<file path="src/rtl/count_pkg.sv">
// Shared encodings for the count/tick generator: FSM states, mode and limit-select codes.
package count_pkg;
  localparam logic [0:0] ST_IDLE       = 1'b0;
  localparam logic [0:0] ST_RUN        = 1'b1;
  localparam logic [0:0] MODE_PERIODIC = 1'b0;
  localparam logic [0:0] MODE_ONESHOT  = 1'b1;
  localparam logic [1:0] SW_R0 = 2'b00;
  localparam logic [1:0] SW_R1 = 2'b01;
  localparam logic [1:0] SW_R2 = 2'b10;
  localparam logic [1:0] SW_R3 = 2'b11;

  // A zero limit would never match count==limit-1 sensibly, so it behaves as 1.
  function automatic int unsigned lim_nz(input int unsigned r);
    return (r == 0) ? 1 : r;
  endfunction
endpackage

</file>
<file path="src/rtl/count_prescaler.sv">
// Clock prescaler: o_tick every i_presc+1 clocks while not cleared; i_presc is used live.
module count_prescaler #(
  parameter int PRESC_WIDTH = 8
) (
  input  logic                   clock,
  input  logic                   i_reset,
  input  logic                   i_clear,
  input  logic [PRESC_WIDTH-1:0] i_presc,
  output logic                   o_tick
);
  logic [PRESC_WIDTH-1:0] r_cnt;

  assign o_tick = !i_clear && (r_cnt == i_presc);

  // A shrunk i_presc below r_cnt lets the counter run on and wrap through zero.
  always_ff @(posedge clock or negedge i_reset) begin
    if (!i_reset)                r_cnt <= '0;
    else if (i_clear || o_tick)  r_cnt <= '0;
    else                         r_cnt <= r_cnt + PRESC_WIDTH'(1);
  end
endmodule

</file>
<file path="src/rtl/count_tick_gen.sv">
// Switch-selected tick generator: one-clock o_valid every N prescaled ticks, periodic or one-shot.
// Optional blink output o_toggle when COUNT_TICK_TOGGLE_EN is defined.
module count_tick_gen
  import count_pkg::*;
#(
  parameter int          DATA_WIDTH  = 32,
  parameter int unsigned R0          = 3,
  parameter int unsigned R1          = 10,
  parameter int unsigned R2          = 100,
  parameter int unsigned R3          = 5000,
  parameter int          PRESC_WIDTH = 8
) (
  input  logic                   clock,
  input  logic                   i_reset,
  input  logic                   i_enable,
  input  logic [1:0]             i_sw,
  input  logic                   i_mode,
  input  logic                   i_start,
  input  logic [PRESC_WIDTH-1:0] i_presc,
  output logic                   o_valid,
  output logic                   o_busy,
  output logic [DATA_WIDTH-1:0]  o_count
`ifdef COUNT_TICK_TOGGLE_EN
  ,output logic                  o_toggle
`endif
);
  localparam logic [DATA_WIDTH-1:0] LIM0 = DATA_WIDTH'(lim_nz(R0));
  localparam logic [DATA_WIDTH-1:0] LIM1 = DATA_WIDTH'(lim_nz(R1));
  localparam logic [DATA_WIDTH-1:0] LIM2 = DATA_WIDTH'(lim_nz(R2));
  localparam logic [DATA_WIDTH-1:0] LIM3 = DATA_WIDTH'(lim_nz(R3));

  logic [0:0]            r_state;
  logic [0:0]            r_mode;
  logic [DATA_WIDTH-1:0] r_limit;
  logic [DATA_WIDTH-1:0] r_count;
  logic                  r_valid;
  logic [DATA_WIDTH-1:0] w_lim;
  logic                  w_tick;
  logic                  w_last;
  logic                  w_fire;

  always_comb begin
    w_lim = LIM0;
    case (i_sw)
      SW_R0:   w_lim = LIM0;
      SW_R1:   w_lim = LIM1;
      SW_R2:   w_lim = LIM2;
      SW_R3:   w_lim = LIM3;
      default: w_lim = LIM0;
    endcase
  end

  count_prescaler #(.PRESC_WIDTH(PRESC_WIDTH)) u_presc (
    .clock   (clock),
    .i_reset (i_reset),
    .i_clear (r_state != ST_RUN),
    .i_presc (i_presc),
    .o_tick  (w_tick)
  );

  assign w_last = (r_count == r_limit - DATA_WIDTH'(1));
  // Disable on the terminal edge suppresses the pulse.
  assign w_fire = (r_state == ST_RUN) && i_enable && w_tick && w_last;

  always_ff @(posedge clock or negedge i_reset) begin
    if (!i_reset) begin
      r_state <= ST_IDLE;
      r_mode  <= MODE_PERIODIC;
      r_limit <= '0;
      r_count <= '0;
      r_valid <= 1'b0;
    end else begin
      r_valid <= 1'b0;
      case (r_state)
        ST_IDLE: begin
          r_count <= '0;
          if (i_enable && (i_mode == MODE_PERIODIC || i_start)) begin
            r_state <= ST_RUN;
            r_limit <= w_lim;
            r_mode  <= i_mode;
          end
        end
        ST_RUN: begin
          if (!i_enable) begin
            r_state <= ST_IDLE;
            r_count <= '0;
          end else if (w_tick) begin
            if (w_last) begin
              r_count <= '0;
              r_valid <= 1'b1;
              if (r_mode == MODE_ONESHOT) r_state <= ST_IDLE;
              else                        r_limit <= w_lim;
            end else begin
              r_count <= r_count + DATA_WIDTH'(1);
            end
          end
        end
        default: r_state <= ST_IDLE;
      endcase
    end
  end

  assign o_valid = r_valid;
  assign o_busy  = (r_state == ST_RUN);
  assign o_count = r_count;

`ifdef COUNT_TICK_TOGGLE_EN
  logic r_toggle;
  always_ff @(posedge clock or negedge i_reset) begin
    if (!i_reset)    r_toggle <= 1'b0;
    else if (w_fire) r_toggle <= ~r_toggle;
  end
  assign o_toggle = r_toggle;
`endif
endmodule
</file>
<file path="config.mk">
export PLATFORM = ihp-sg13g2
export DESIGN_NAME = count_tick_gen
export DESIGN_NICKNAME = d
export VERILOG_FILES = /design/src/rtl/count_pkg.sv /design/src/rtl/count_prescaler.sv /design/src/rtl/count_tick_gen.sv
export SDC_FILE = /design/constraint.sdc
export NUM_CORES = 1
export LEC_CHECK = 0
export BUFFER_PORTS_ARGS = -buffer_cell sg13g2_buf_4
export CORE_ASPECT_RATIO = 1.5
export CORE_MARGIN = 24
export CORE_UTILIZATION = 57
export DETAILED_ROUTE_END_ITERATION = 8
export PLACE_DENSITY_LB_ADDON = 0.05
export SLEW_MARGIN = 40
export SYNTH_ARGS = -nofsm -noshare
export SYNTH_HDL_FRONTEND = slang
export SYNTH_SLANG_ARGS = --single-unit
export TNS_END_PERCENT = 100
</file>
<file path="constraint.sdc">
create_clock -name clock -period 2 [get_ports clock]
set_input_delay 0.2 -clock clock [delete_from_list [all_inputs] [get_ports clock]]
set_output_delay 0.2 -clock clock [all_outputs]
set_load 0.01 [all_outputs]
</file>
==> results of run 1 <==
## report_power, final
| part | switching, mW | internal, mW |
|---|---|---|
| Clock | 0.196 | 0.165 |
| Sequential | 0.0250 | 1.32 |
| Combinational | 0.0616 | 0.0601 |
## per-stage QoR
step / cell area (um^2) / utilization, % / std cells / setup slack (ns)
2_1_floorplan: 4924 / - / 303 / 0.3058
3_3_place_gp: 5699 / 68.55 / 366 / 0.2619
3_5_place_dp: 5699 / 68.55 / 366 / 0.2364
4_1_cts: 5830 / 70.12 / 375 / 0.2199
5_1_grt: 5830 / 70.12 / 375 / 0.04897
6_report: 5830 / 70.12 / 375 / 0.2015
## synthesized netlist by cell type (all sizes together)
| cell type | instances |
|---|---|
| inv | 12 |
| nor4 | 11 |
| nand2b | 1 |
| a21oi | 16 |
| o21ai | 11 |
| nand2 | 22 |
| or2 | 4 |
| and4 | 4 |
| or4 | 1 |
| and3 | 4 |
| mux2 | 6 |
| nor3 | 15 |
| xor2 | 30 |
| and2 | 6 |
| nand3 | 18 |
| dfrbpq | 48 |
| nand4 | 13 |
| buf | 10 |
| nand3b | 3 |
| xnor2 | 11 |
| nor2 | 48 |
| a22oi | 3 |
| a21o | 3 |
| nor2b | 3 |
## sequential cells by signal, summed over array words and instances (netlist names)
name / count
o_count: 32
u_presc.r_cnt: 8
r_limit: 5
o_busy: 1
o_valid: 1
r_mode: 1
## worst max-delay path by stage
stage | cells after the start | slack [ns] | start | end
after floorplan | 8 | 0.31 | o_count[1]$_DFFE_PN0P_ | o_count[19]$_DFFE_PN0P_
after global placement | 8 | 0.26 | o_count[0]$_DFFE_PN0P_ | o_count[26]$_DFFE_PN0P_
after detailed placement | 8 | 0.24 | o_count[0]$_DFFE_PN0P_ | o_count[29]$_DFFE_PN0P_
after CTS | 8 | 0.22 | o_count[0]$_DFFE_PN0P_ | o_count[29]$_DFFE_PN0P_
after global routing | 8 | 0.05 | o_count[0]$_DFFE_PN0P_ | o_count[20]$_DFFE_PN0P_
final | 8 | 0.20 | o_count[0]$_DFFE_PN0P_ | o_count[20]$_DFFE_PN0P_
## kinds of logic after synthesis
kind of cell	after synthesis	share of synthesized area, %
AND/OR/NAND/NOR	153	28.08
flip-flops	48	47.75
XOR/XNOR	41	12.09
AO/OA/AOI/OAI	33	6.409
buffers and inverters	22	3.464
multiplexers	6	2.211
## final cells by class
class / count / area share, %
clock buffer: 9 / 2.241
inverter: 12 / 1.120
multi-input combinational: 233 / 41.21
sequential: 48 / 40.34
timing repair buffer: 73 / 15.09
## cells in the final DEF, fill, tap and decap left out, types with 4 or more instances in the layout
master / netlist / layout
o21ai_1: 11 / 11
a21oi_1: 16 / 16
nor2_1: 48 / 48
xnor2_1: 11 / 11
nand3_1: 18 / 18
and2_1: 6 / 6
nand4_1: 13 / 13
mux2_1: 6 / 6
dfrbpq_1: 48 / 48
and3_1: 4 / 4
nor3_1: 15 / 15
nand2_1: 22 / 22
xor2_1: 30 / 30
and4_1: 4 / 4
inv_1: 12 / 12
nor4_1: 9 / 9
buf_4: 0 / 57
buf_1: 8 / 24
## critical path, cell delays in order, from the launching register on
cell and delay, ns:
dfrbpq_1 0.26, nand3_1 0.17, nor4_2 0.20, nand4_1 0.29
nor4_2 0.20, buf_1 0.19, nand4_1 0.17, xor2_1 0.13
nor2_1 0.06
## routing by layer
metal   wire [um]  global-route usage, %  vias up  part of all wire (%)
Metal1          -                      -     1235                     -
Metal2       5626                  20.05     1013                    59
Metal3       3720                  8.979       37                    39
Metal4        172                      0        0                   1.8
Metal5          0                      0        -                     0
==> summary.txt, run 1 <==
Row count = 29
Critical Path Sink Type = flip-flop
PostCTS Resize Cnt = 0
GRT Total Usage = 6.898%
Power, Total = 1.832 mW
Vias in the first global route = 2,274
Port bufs = 48
Arrival @ worst endpoint = 1.90 ns
Area growth syn-to-layout = 18.39%
Warnings from Yosys = 1
Drt first pass iters = 4
Area leader, netlist = dfrbpq_1
RSZ-0062 raised after global routing = false
Clk_skew = 0.007815 ns
Core area = 8314 um^2
Pleak = 183.1 nW
R2r setup slk = 0.20 ns
Critical Path RT = 2.10 ns
Minimum clock period = 1.798 ns
Chip height = 161.8 um
DRT iter0 DRCs = 146
Postcts setup bufs = 0
Global-route wire length before repair = 15.47 mm
Clk pin slew, worst setup/hold paths = 0.05 ns
Synth top area share = 47.75%
Synth Instances = 303
Least-Margin Pin Slew = 0.2995 ns
Hold_buf cts = 0
Htree depth = 3
Setup-failing EPs final = 0
Antenna diodes = 0
Tapcell count = 0
Depth of the most critical reg-to-reg path = 8
Final nets = 392
Syn Nets = 318
Vias/cell = 6.093
Routed Antenna Nets = 0
RR Startpoint = o_count[0]$_DFFE_PN0P_
Largest fanout on the critical path = 8
Peak Freq = 556.0 MHz
Chip Width = 123.9 um
Min-delay worst type = primary input to flip-flop
CTS Sinks = 48
Detail Placement HPWL = 7.536 mm
Max Root-Sink Buffers = 2
Hold path start = i_enable
Area contributors post-synth = dfrbpq_1 (48%), xor2_1 (8.8%), nor2_1 (7.1%)
Mapped Avg Cell Area = 16.25 um^2
Vias after detailed routing = 2,285
Worst Setup Start Kind = flip-flop
Fraction of layout cells with a size suffix above 1 = 16.53%
Largest net degree at the start of global routing = 9
Status = complete, no violations
Count of cell types in the netlist = 27
GRT Residual Overflow = 0
Max-fanout violation count = 0
Max Cap Violations = 0
Final WL = 9.520 mm
Final setup TNS = 0 ns
GP Congestion = 0.5213
Post-synthesis register bit count = 48
Final worst-path cycle share = 89.92%
Combined area of the multi-input logic cells = 2402 um^2
Die area = 20,050 um^2
Io pins = 49
Starting Density = 59.23%
Antenna violations before repair = 0
Max Slew Vio Count = 0
Peak VDD IR = 0.002689 V
CTS tree = built
Register area = 2351 um^2
Pwr dens = 314.3 nW/um^2
Root Driver = buf_4
Sequential share of the synthesized area = 47.75%
Routed WL per cell = 25.39 um
# fillers = 414
Slew Limit Headroom = 88.05%
Hold depth = 3
Netlist Area Pre-Place = 4924 um^2
Clk Latency, worst-skew pair = 0.23 ns
Num CTS Buffers = 9
Hold slack = 0.1334 ns
DRC viols = 0
Worst Hold Endpoint = o_busy$_DFF_PN0_
R2r endpoint = o_count[20]$_DFFE_PN0P_
Final Hold Vio Count = 0
Critical path type = flip-flop to flip-flop
No activity file was read; power rests on OpenSTA's default activity.
==> run 2, diff against run 1 <==
- ABC_AREA: unset -> 1
==> run 2 against run 1 <==
Die area rose by 4.7%. First-iteration DRC count is 25% higher. Critical endpoint is now r_limit[6]$_DFFE_PN0P_. Combinational power up 92%. Total power up 7.1%. Non-clock buffer count decreased by 11. Largest power group unchanged. Clock skew shrank 0.0040 ns.
==> summary.txt, run 2 <==
Largest family of logic cells by synthesized area = simple AND/OR/NAND/NOR gates (unchanged)
Drt first pass iters = 4 (unchanged)
Area leader, netlist = dfrbpq_1 (unchanged)
Post-synthesis simple-gate area fraction = 36.55% (was 28.08%)
Root Driver = buf_4 (unchanged)
Global-route wire length before repair = 17.19 mm (was 15.47 mm)
Metal2 WL = 6.107 mm (was 5.626 mm)
RSZ-0062 raised after global routing = false (unchanged)
Antenna diodes = 0 (unchanged)
Vias/cell = 5.860 (was 6.093)
Smallest setup slack after layout = 0.2399 ns (was 0.2015 ns)
DRT iter0 DRCs = 183 (was 146)
Switching power = 365.2 uW (was 282.7 uW)
Chip Width = 126.6 um (was 123.9 um)
Int Pwr = 1.597 mW (was 1.549 mW)
Power, Total = 1.962 mW (was 1.832 mW)
Post-synthesis register bit count = 48 (unchanged)
Critical Path RT = 2.11 ns (was 2.10 ns)
Least-Margin Pin Slew = 0.3498 ns (was 0.2995 ns)
Hold path start = i_sw[0] (was i_enable)
Setup-failing EPs final = 0 (unchanged)
Top-count cell post-synth = nand2_1
Max Cap Violations = 0 (unchanged)
Xor and xnor area share after synthesis = 3.298% (was 12.09%)
PostCTS Resize Cnt = 0 (unchanged)
Area contributors post-synth = dfrbpq_1 (45%), nand2_1 (10%), nor2_1 (7.4%) (was dfrbpq_1 (48%), xor2_1 (8.8%), nor2_1 (7.1%))
Register area = 2351 um^2 (unchanged)
Most common cell after layout, fill and taps aside = nand2_1 (was buf_4)
Vias in the first global route = 2,724 (was 2,274)
Compound-Gate Fraction of Synth Area = 8.862% (was 6.409%)
Mapped Avg Cell Area = 13.30 um^2 (was 16.25 um^2)
Status = complete, no violations (unchanged)
Slowest stage delay, CP = 0.32 ns (was 0.29 ns)
Netlist Area Pre-Place = 5282 um^2 (was 4924 um^2)
Max Root-Sink Buffers = 2 (unchanged)
GRT Total Usage = 7.194% (was 6.898%)
Syn Nets = 412 (was 318)
Area growth syn-to-layout = 16.66% (was 18.39%)
Pwr dens = 318.4 nW/um^2 (was 314.3 nW/um^2)
Pleak = 198.6 nW (was 183.1 nW)
Combinational share of power = 11.9% (was 6.6%)
Arrival @ worst endpoint = 1.87 ns (was 1.90 ns)
Clock Power Share = 18.6% (was 19.7%)
Combined area of the multi-input logic cells = 2573 um^2 (was 2402 um^2)
Critical-path cell list = nor2_2 > nand3_1 > nand2_1 > nand2_1 > nor3_1 > nand3_1 > nor3_2 > nand3_1 > nand2_2 > nand2_1 > nand2_1 (was nand3_1 > nor4_2 > nand4_1 > nor4_2 > buf_1 > nand4_1 > xor2_1 > nor2_1)
Max-fanout violation count = 0 (unchanged)
Max Slew Vio Count = 0 (unchanged)
Switch share = 18.61% (was 15.43%)
Num CTS Buffers = 9 (unchanged)
Multiplexer share of the synthesized area = 0% (was 2.211%)
Synth Instances = 397 (was 303)
Most frequent CP cell = nand2_1
Hold slack = 0.1388 ns (was 0.1334 ns)
Htree depth = 3 (unchanged)
Place WS = 0.2729 ns (was 0.2364 ns)
Clk pin slew, worst setup/hold paths = 0.04 ns (was 0.05 ns)
Final worst-path cycle share = 88.00% (was 89.92%)
Clk Latency, worst-skew pair = 0.23 ns (about the same)
Detail Placement HPWL = 8.351 mm (was 7.536 mm)
Row count = 30 (was 29)
Die area = 21,000 um^2 (was 20,050 um^2)
CTS tree = built (unchanged)
Minimum clock period = 1.760 ns (was 1.798 ns)
Slew Limit Headroom = 86.05% (was 88.05%)
Metal4 routed WL = 275 um (was 172 um)
Count of cell types in the netlist = 29 (was 27)
Hold_buf cts = 0 (unchanged)
Critical path type = flip-flop to flip-flop (unchanged)
CP Launch Point = r_limit[0]$_DFFE_PN0P_ (was o_count[0]$_DFFE_PN0P_)
Worst Setup Start Kind = flip-flop (unchanged)
Chip height = 165.9 um (was 161.8 um)
Most instantiated cells after synthesis = nand2_1 (76), inv_1 (55), nor2_1 (54) (was dfrbpq_1 (48), nor2_1 (48), xor2_1 (30))
Largest net degree at the start of global routing = 9 (unchanged)
Peak Freq = 568.2 MHz (was 556.0 MHz)
Routed WL per cell = 22.51 um (was 25.39 um)
Port bufs = 48 (unchanged)
Postcts setup bufs = 0 (unchanged)
Largest register FFs = 32 (unchanged)
Dpl cell area = 6031 um^2 (was 5699 um^2)
# fillers = 460 (was 414)
Antenna violations before repair = 0 (unchanged)
Routed wl Metal3 = 3.994 mm (was 3.720 mm)
Synth top area share = 44.52% (was 47.75%)
Cell family contributing the most delay on the critical path = simple AND/OR/NAND/NOR gates (unchanged)
Fin area = 6162 um^2 (was 5830 um^2)
R2r setup slk = 0.24 ns (was 0.20 ns)
Commonest cells after routing, fill and taps aside = nand2_1 (76), buf_4 (57), inv_1 (55) (was buf_4 (57), nor2_1 (48), dfrbpq_1 (48))
Core area = 8872 um^2 (was 8314 um^2)
DRC viols = 0 (unchanged)
Tapcell count = 0 (unchanged)
WP buf/inv = 0 (was 1)
Critical Path Slowest Stage Cell = nand3_1 (was nand4_1)
Warnings from Yosys = 1 (unchanged)
Final setup TNS = 0 ns (unchanged)
GRT Residual Overflow = 0 (unchanged)
Peak VDD IR = 0.003682 V (was 0.002689 V)
Io pins = 49 (unchanged)
Vias after detailed routing = 2,713 (was 2,285)
Final WL = 10.42 mm (was 9.520 mm)
Clk_skew = 0.003841 ns (was 0.007815 ns)
GP Congestion = 0.4936 (was 0.5213)
Fraction of layout cells with a size suffix above 1 = 16.85% (was 16.53%)
Final nets = 480 (was 392)
Min-delay worst type = primary input to flip-flop (unchanged)
Routed Antenna Nets = 0 (unchanged)
CTS Sinks = 48 (unchanged)
Final Hold Vio Count = 0 (unchanged)
Reg power frac = 69.5% (was 73.6%)
Largest fanout on the critical path = 7 (was 8)
Ys flop type = dfrbpq_1 (unchanged)
RR Startpoint = r_limit[0]$_DFFE_PN0P_ (was o_count[0]$_DFFE_PN0P_)
Critical Path Sink Type = flip-flop (unchanged)
Sequential share of the synthesized area = 44.52% (was 47.75%)
Starting Density = 59.53% (was 59.23%)
[run 2: metal layers]
| metal | part of all wire [%] | global-route usage, % | vias up |
|---|---|---|---|
| Metal1 | - | - | 1457 |
| Metal2 | 59 | 19.61 | 1202 |
| Metal3 | 38 | 10.13 | 51 |
| Metal4 | 2.6 | 0 | 3 |
| Metal5 | 0.40 | 0 | - |
[run 2: worst register-to-register path: cells and delay by family, from the launching register on]
family	cells	stage delay (ns)
DFF	1	0.22
and+or+nand+nor	11	1.42
[run 2: power groups by stage]
stage | Clock [mW] | Sequential [mW] | Combinational (mW)
finish | 0.364 | 1.36 | 0.234
global route | 0.410 | 1.37 | 0.262
CTS | 0.377 | 1.36 | 0.232
detailed placement | 0 | 1.38 | 0.232
global placement | 0 | 1.38 | 0.227
floorplan | 0 | 1.37 | 0.163
[run 2: cells by family (layout without fill, tap and decap cells)]
kind of cell,count (synthesis),count (layout)
simple gates,228,228
buf+inv,61,127
compound gates,48,48
flops,48,48
xor+xnor,12,12
[run 2: final timing paths]
path                                                   end  depth (start not counted)
worst max-delay path                r_limit[6]$_DFFE_PN0P_                         11
worst max register to register      r_limit[6]$_DFFE_PN0P_                         11
worst min register to register          r_mode$_DFFE_PN0P_                          2
max in group asynchronous          o_count[13]$_DFFE_PN0P_                          4
worst min-delay path                r_limit[3]$_DFFE_PN0P_                          3
min in group asynchronous       u_presc.r_cnt[4]$_DFF_PN0_                          1
[run 2: layout make-up]
class / instances / share of cell area [%]
Inverter: 56 / 4.976
Sequential cell: 48 / 38.16
Clock buffer: 9 / 2.120
Multi-Input combinational cell: 288 / 41.76
Timing Repair Buffer: 62 / 12.99
[run 2: stage by stage]
step | utilization, % | std cells
after floorplan | - | 397
after global placement | 67.98 | 454
after detailed placement | 67.98 | 454
after CTS | 69.45 | 463
after global routing | 69.45 | 463
final | 69.45 | 463
==> run 3, diff against run 2 <==
==> constraint.sdc (replaced) <==
create_clock -name clock -period 1.7 [get_ports clock]
set_input_delay 0.34 -clock clock [delete_from_list [all_inputs] [get_ports clock]]
set_output_delay 0.34 -clock clock [all_outputs]
set_load 0.01 [all_outputs]
==> run 3 against run 2 <==
First-iteration DRC count decreased by 3.3%. Fmax up 13%. Core utilization grew 1.6 points. Total power is 18% higher. Wire length up 3.3%. Design area rose by 2.3%.
==> summary.txt, run 3 (synthesis gave the netlist of run 2 again) <==
GRT Residual Overflow = 0 (unchanged)
Fraction of layout cells with a size suffix above 1 = 17.44% (was 16.85%)
Vias in the first global route = 2,742 (was 2,724)
Critical Path RT = 1.81 ns (was 2.11 ns)
Place WS = -0.03214 ns (was 0.2729 ns)
Die area = 21,000 um^2 (unchanged)
CTS tree = built (unchanged)
Hold depth = 3 (unchanged)
Chip Width = 126.6 um (unchanged)
Antenna diodes = 0 (unchanged)
Critical path type = flip-flop to flip-flop (unchanged)
Least-Margin Pin Slew = 0.2623 ns (was 0.3498 ns)
Commonest cells after routing, fill and taps aside = nand2_1 (76), buf_4 (58), inv_1 (55) (was nand2_1 (76), buf_4 (57), inv_1 (55))
Peak VDD IR = 0.003780 V (was 0.003682 V)
Row count = 30 (unchanged)
Final Hold Vio Count = 0 (unchanged)
Non-filler cells, final = 476 (was 463)
Worst Setup Start Kind = flip-flop (unchanged)
Critical Path Sink Type = flip-flop (unchanged)
Arrival @ worst endpoint = 1.67 ns (was 1.87 ns)
Routed Antenna Nets = 0 (unchanged)
GP Congestion = 0.4930 (was 0.4936)
Largest register FFs = 32 (unchanged)
Global-route wire length before repair = 17.37 mm (was 17.19 mm)
Tapcell count = 0 (unchanged)
Htree depth = 3 (unchanged)
Max Cap Violations = 0 (unchanged)
Critical Path Slowest Stage Cell = dfrbpq_1 (was nand3_1)
Smallest setup slack after layout = 0.1396 ns (was 0.2399 ns)
R2r setup slk = 0.14 ns (was 0.24 ns)
Most common cell after layout, fill and taps aside = nand2_1 (unchanged)
Root Driver = buf_4 (unchanged)
Register area = 2351 um^2 (unchanged)
Area growth syn-to-layout = 19.37% (was 16.66%)
Setup-failing EPs final = 0 (unchanged)
Slew Limit Headroom = 89.54% (was 86.05%)
Antenna violations before repair = 0 (unchanged)
DRC viols = 0 (unchanged)
Pleak = 189.8 nW (was 198.6 nW)
Combined area of the multi-input logic cells = 2580 um^2 (was 2573 um^2)
Cell family contributing the most delay on the critical path = simple AND/OR/NAND/NOR gates (unchanged)
Critical-path cell list = nor2_2 > nand3_1 > buf_8 > nand2_1 > nand2_1 > xnor2_1 > nand3_1 > nor3_2 > nand3_1 > buf_4 > nand2_2 > nand2_1 > nand2_1 (was nor2_2 > nand3_1 > nand2_1 > nand2_1 > nor3_1 > nand3_1 > nor3_2 > nand3_1 > nand2_2 > nand2_1 > nand2_1)
WP buf/inv = 2 (was 0)
Core area = 8872 um^2 (unchanged)
Port bufs = 48 (unchanged)
Final WL = 10.77 mm (was 10.42 mm)
R2r endpoint = r_limit[0]$_DFFE_PN0P_ (was r_limit[6]$_DFFE_PN0P_)
Depth of the most critical reg-to-reg path = 13 (was 11)
Hold_buf cts = 0 (unchanged)
Pwr dens = 368.4 nW/um^2 (was 318.4 nW/um^2)
Drt first pass iters = 4 (unchanged)
GRT Total Usage = 7.353% (was 7.194%)
Final nets = 493 (was 480)
DRT iter0 DRCs = 177 (was 183)
Max Slew Vio Count = 0 (unchanged)
Worst Hold Endpoint = r_limit[3]$_DFFE_PN0P_ (unchanged)
Num CTS Buffers = 9 (unchanged)
RR Startpoint = r_limit[0]$_DFFE_PN0P_ (unchanged)
Io pins = 49 (unchanged)
RSZ-0062 raised after global routing = true (was false)
Starting Density = 59.53% (unchanged)
Vias/cell = 5.914 (was 5.860)
Peak Freq = 640.9 MHz (was 568.2 MHz)
Clk pin slew, worst setup/hold paths = 0.04 ns (about the same)
Power, Total = 2.323 mW (was 1.962 mW)
Routed WL per cell = 22.62 um (was 22.51 um)
Min-delay worst type = primary input to flip-flop (unchanged)
Vias after detailed routing = 2,815 (was 2,713)
Chip height = 165.9 um (unchanged)
# fillers = 450 (was 460)
CTS Sinks = 48 (unchanged)
Max-fanout violation count = 0 (unchanged)
Detail Placement HPWL = 8.784 mm (was 8.351 mm)
Largest net degree at the start of global routing = 9 (unchanged)
Status = complete, no violations (unchanged)
Minimum clock period = 1.560 ns (was 1.760 ns)
Dpl cells = 462 (was 454)
Largest fanout on the critical path = 7 (unchanged)
Most frequent CP cell = nand2_1 (unchanged)
Final worst-path cycle share = 91.79% (was 88.00%)
Clk_skew = 0.007196 ns (was 0.003841 ns)
Clk Latency, worst-skew pair = 0.23 ns (about the same)
Slowest stage delay, CP = 0.23 ns (was 0.32 ns)
Max Root-Sink Buffers = 2 (unchanged)
Hold path start = i_sw[0] (unchanged)
## run 3: cell count changes in the layout (fill, tap and decap cells not counted), sizes merged
cell,before,now
buf,71,84
## run 3: metrics by stage
stage               utilization [%]  TNS (ns)  hold WS (ns)  instance area, um^2
detailed placement            68.83   -0.1312        0.2989                 6107
global route                  71.06  -0.01725        0.2572                 6305
global placement              68.83  -0.07028        0.2909                 6107
floorplan                         -         0        0.2735                 5282
finish                        71.06         0        0.2793                 6305
CTS                           70.57         0        0.2660                 6261
## run 3: routing by layer
metal / share of wire, % / global-route usage (%) / routed length [um] / up-vias
Metal1: - / - / - / 1493
Metal5: 0.29 / 0 / 31 / -
Metal3: 38 / 10.29 / 4133 / 96
Metal4: 6.6 / 0 / 706 / 5
Metal2: 55 / 20.13 / 5895 / 1221
## run 3: power by group
part / switching (mW) / internal, mW
logic: 0.169 / 0.124
registers: 0.0286 / 1.57
clock network: 0.233 / 0.195
## run 3: what timing repair did
item	in CTS	in global routing
pin swaps	1	4
gates resized for setup	0	1
setup buffers	1	4
endpoints found under the setup margin	5	10
## run 3: how the worst max path moves through the flow
stage | start | depth (start not counted) | slack, ns | end
floorplan | i_presc[0] | 11 | 0.29 | o_count[2]$_DFFE_PN0P_
global placement | r_limit[0]$_DFFE_PN0P_ | 11 | -0.02 | r_limit[1]$_DFFE_PN0P_
detailed placement | r_limit[0]$_DFFE_PN0P_ | 11 | -0.03 | r_limit[0]$_DFFE_PN0P_
CTS | r_limit[0]$_DFFE_PN0P_ | 12 | 0.1 | r_limit[0]$_DFFE_PN0P_
global route | r_limit[0]$_DFFE_PN0P_ | 13 | -0.009 | r_limit[0]$_DFFE_PN0P_
finish | r_limit[0]$_DFFE_PN0P_ | 13 | 0.14 | r_limit[0]$_DFFE_PN0P_
## run 3: worst min-delay path, stage by stage
cell     delay [ns]
buf_4          0.06
nand2_1        0.04
nand2_1        0.04
## run 3: cell type report
type	instances	area share, %
Multi-Input combinational cell	288	40.92
Inverter	56	4.863
Sequential cell	48	37.29
Timing Repair Buffer	75	14.85
Clock buffer	9	2.072
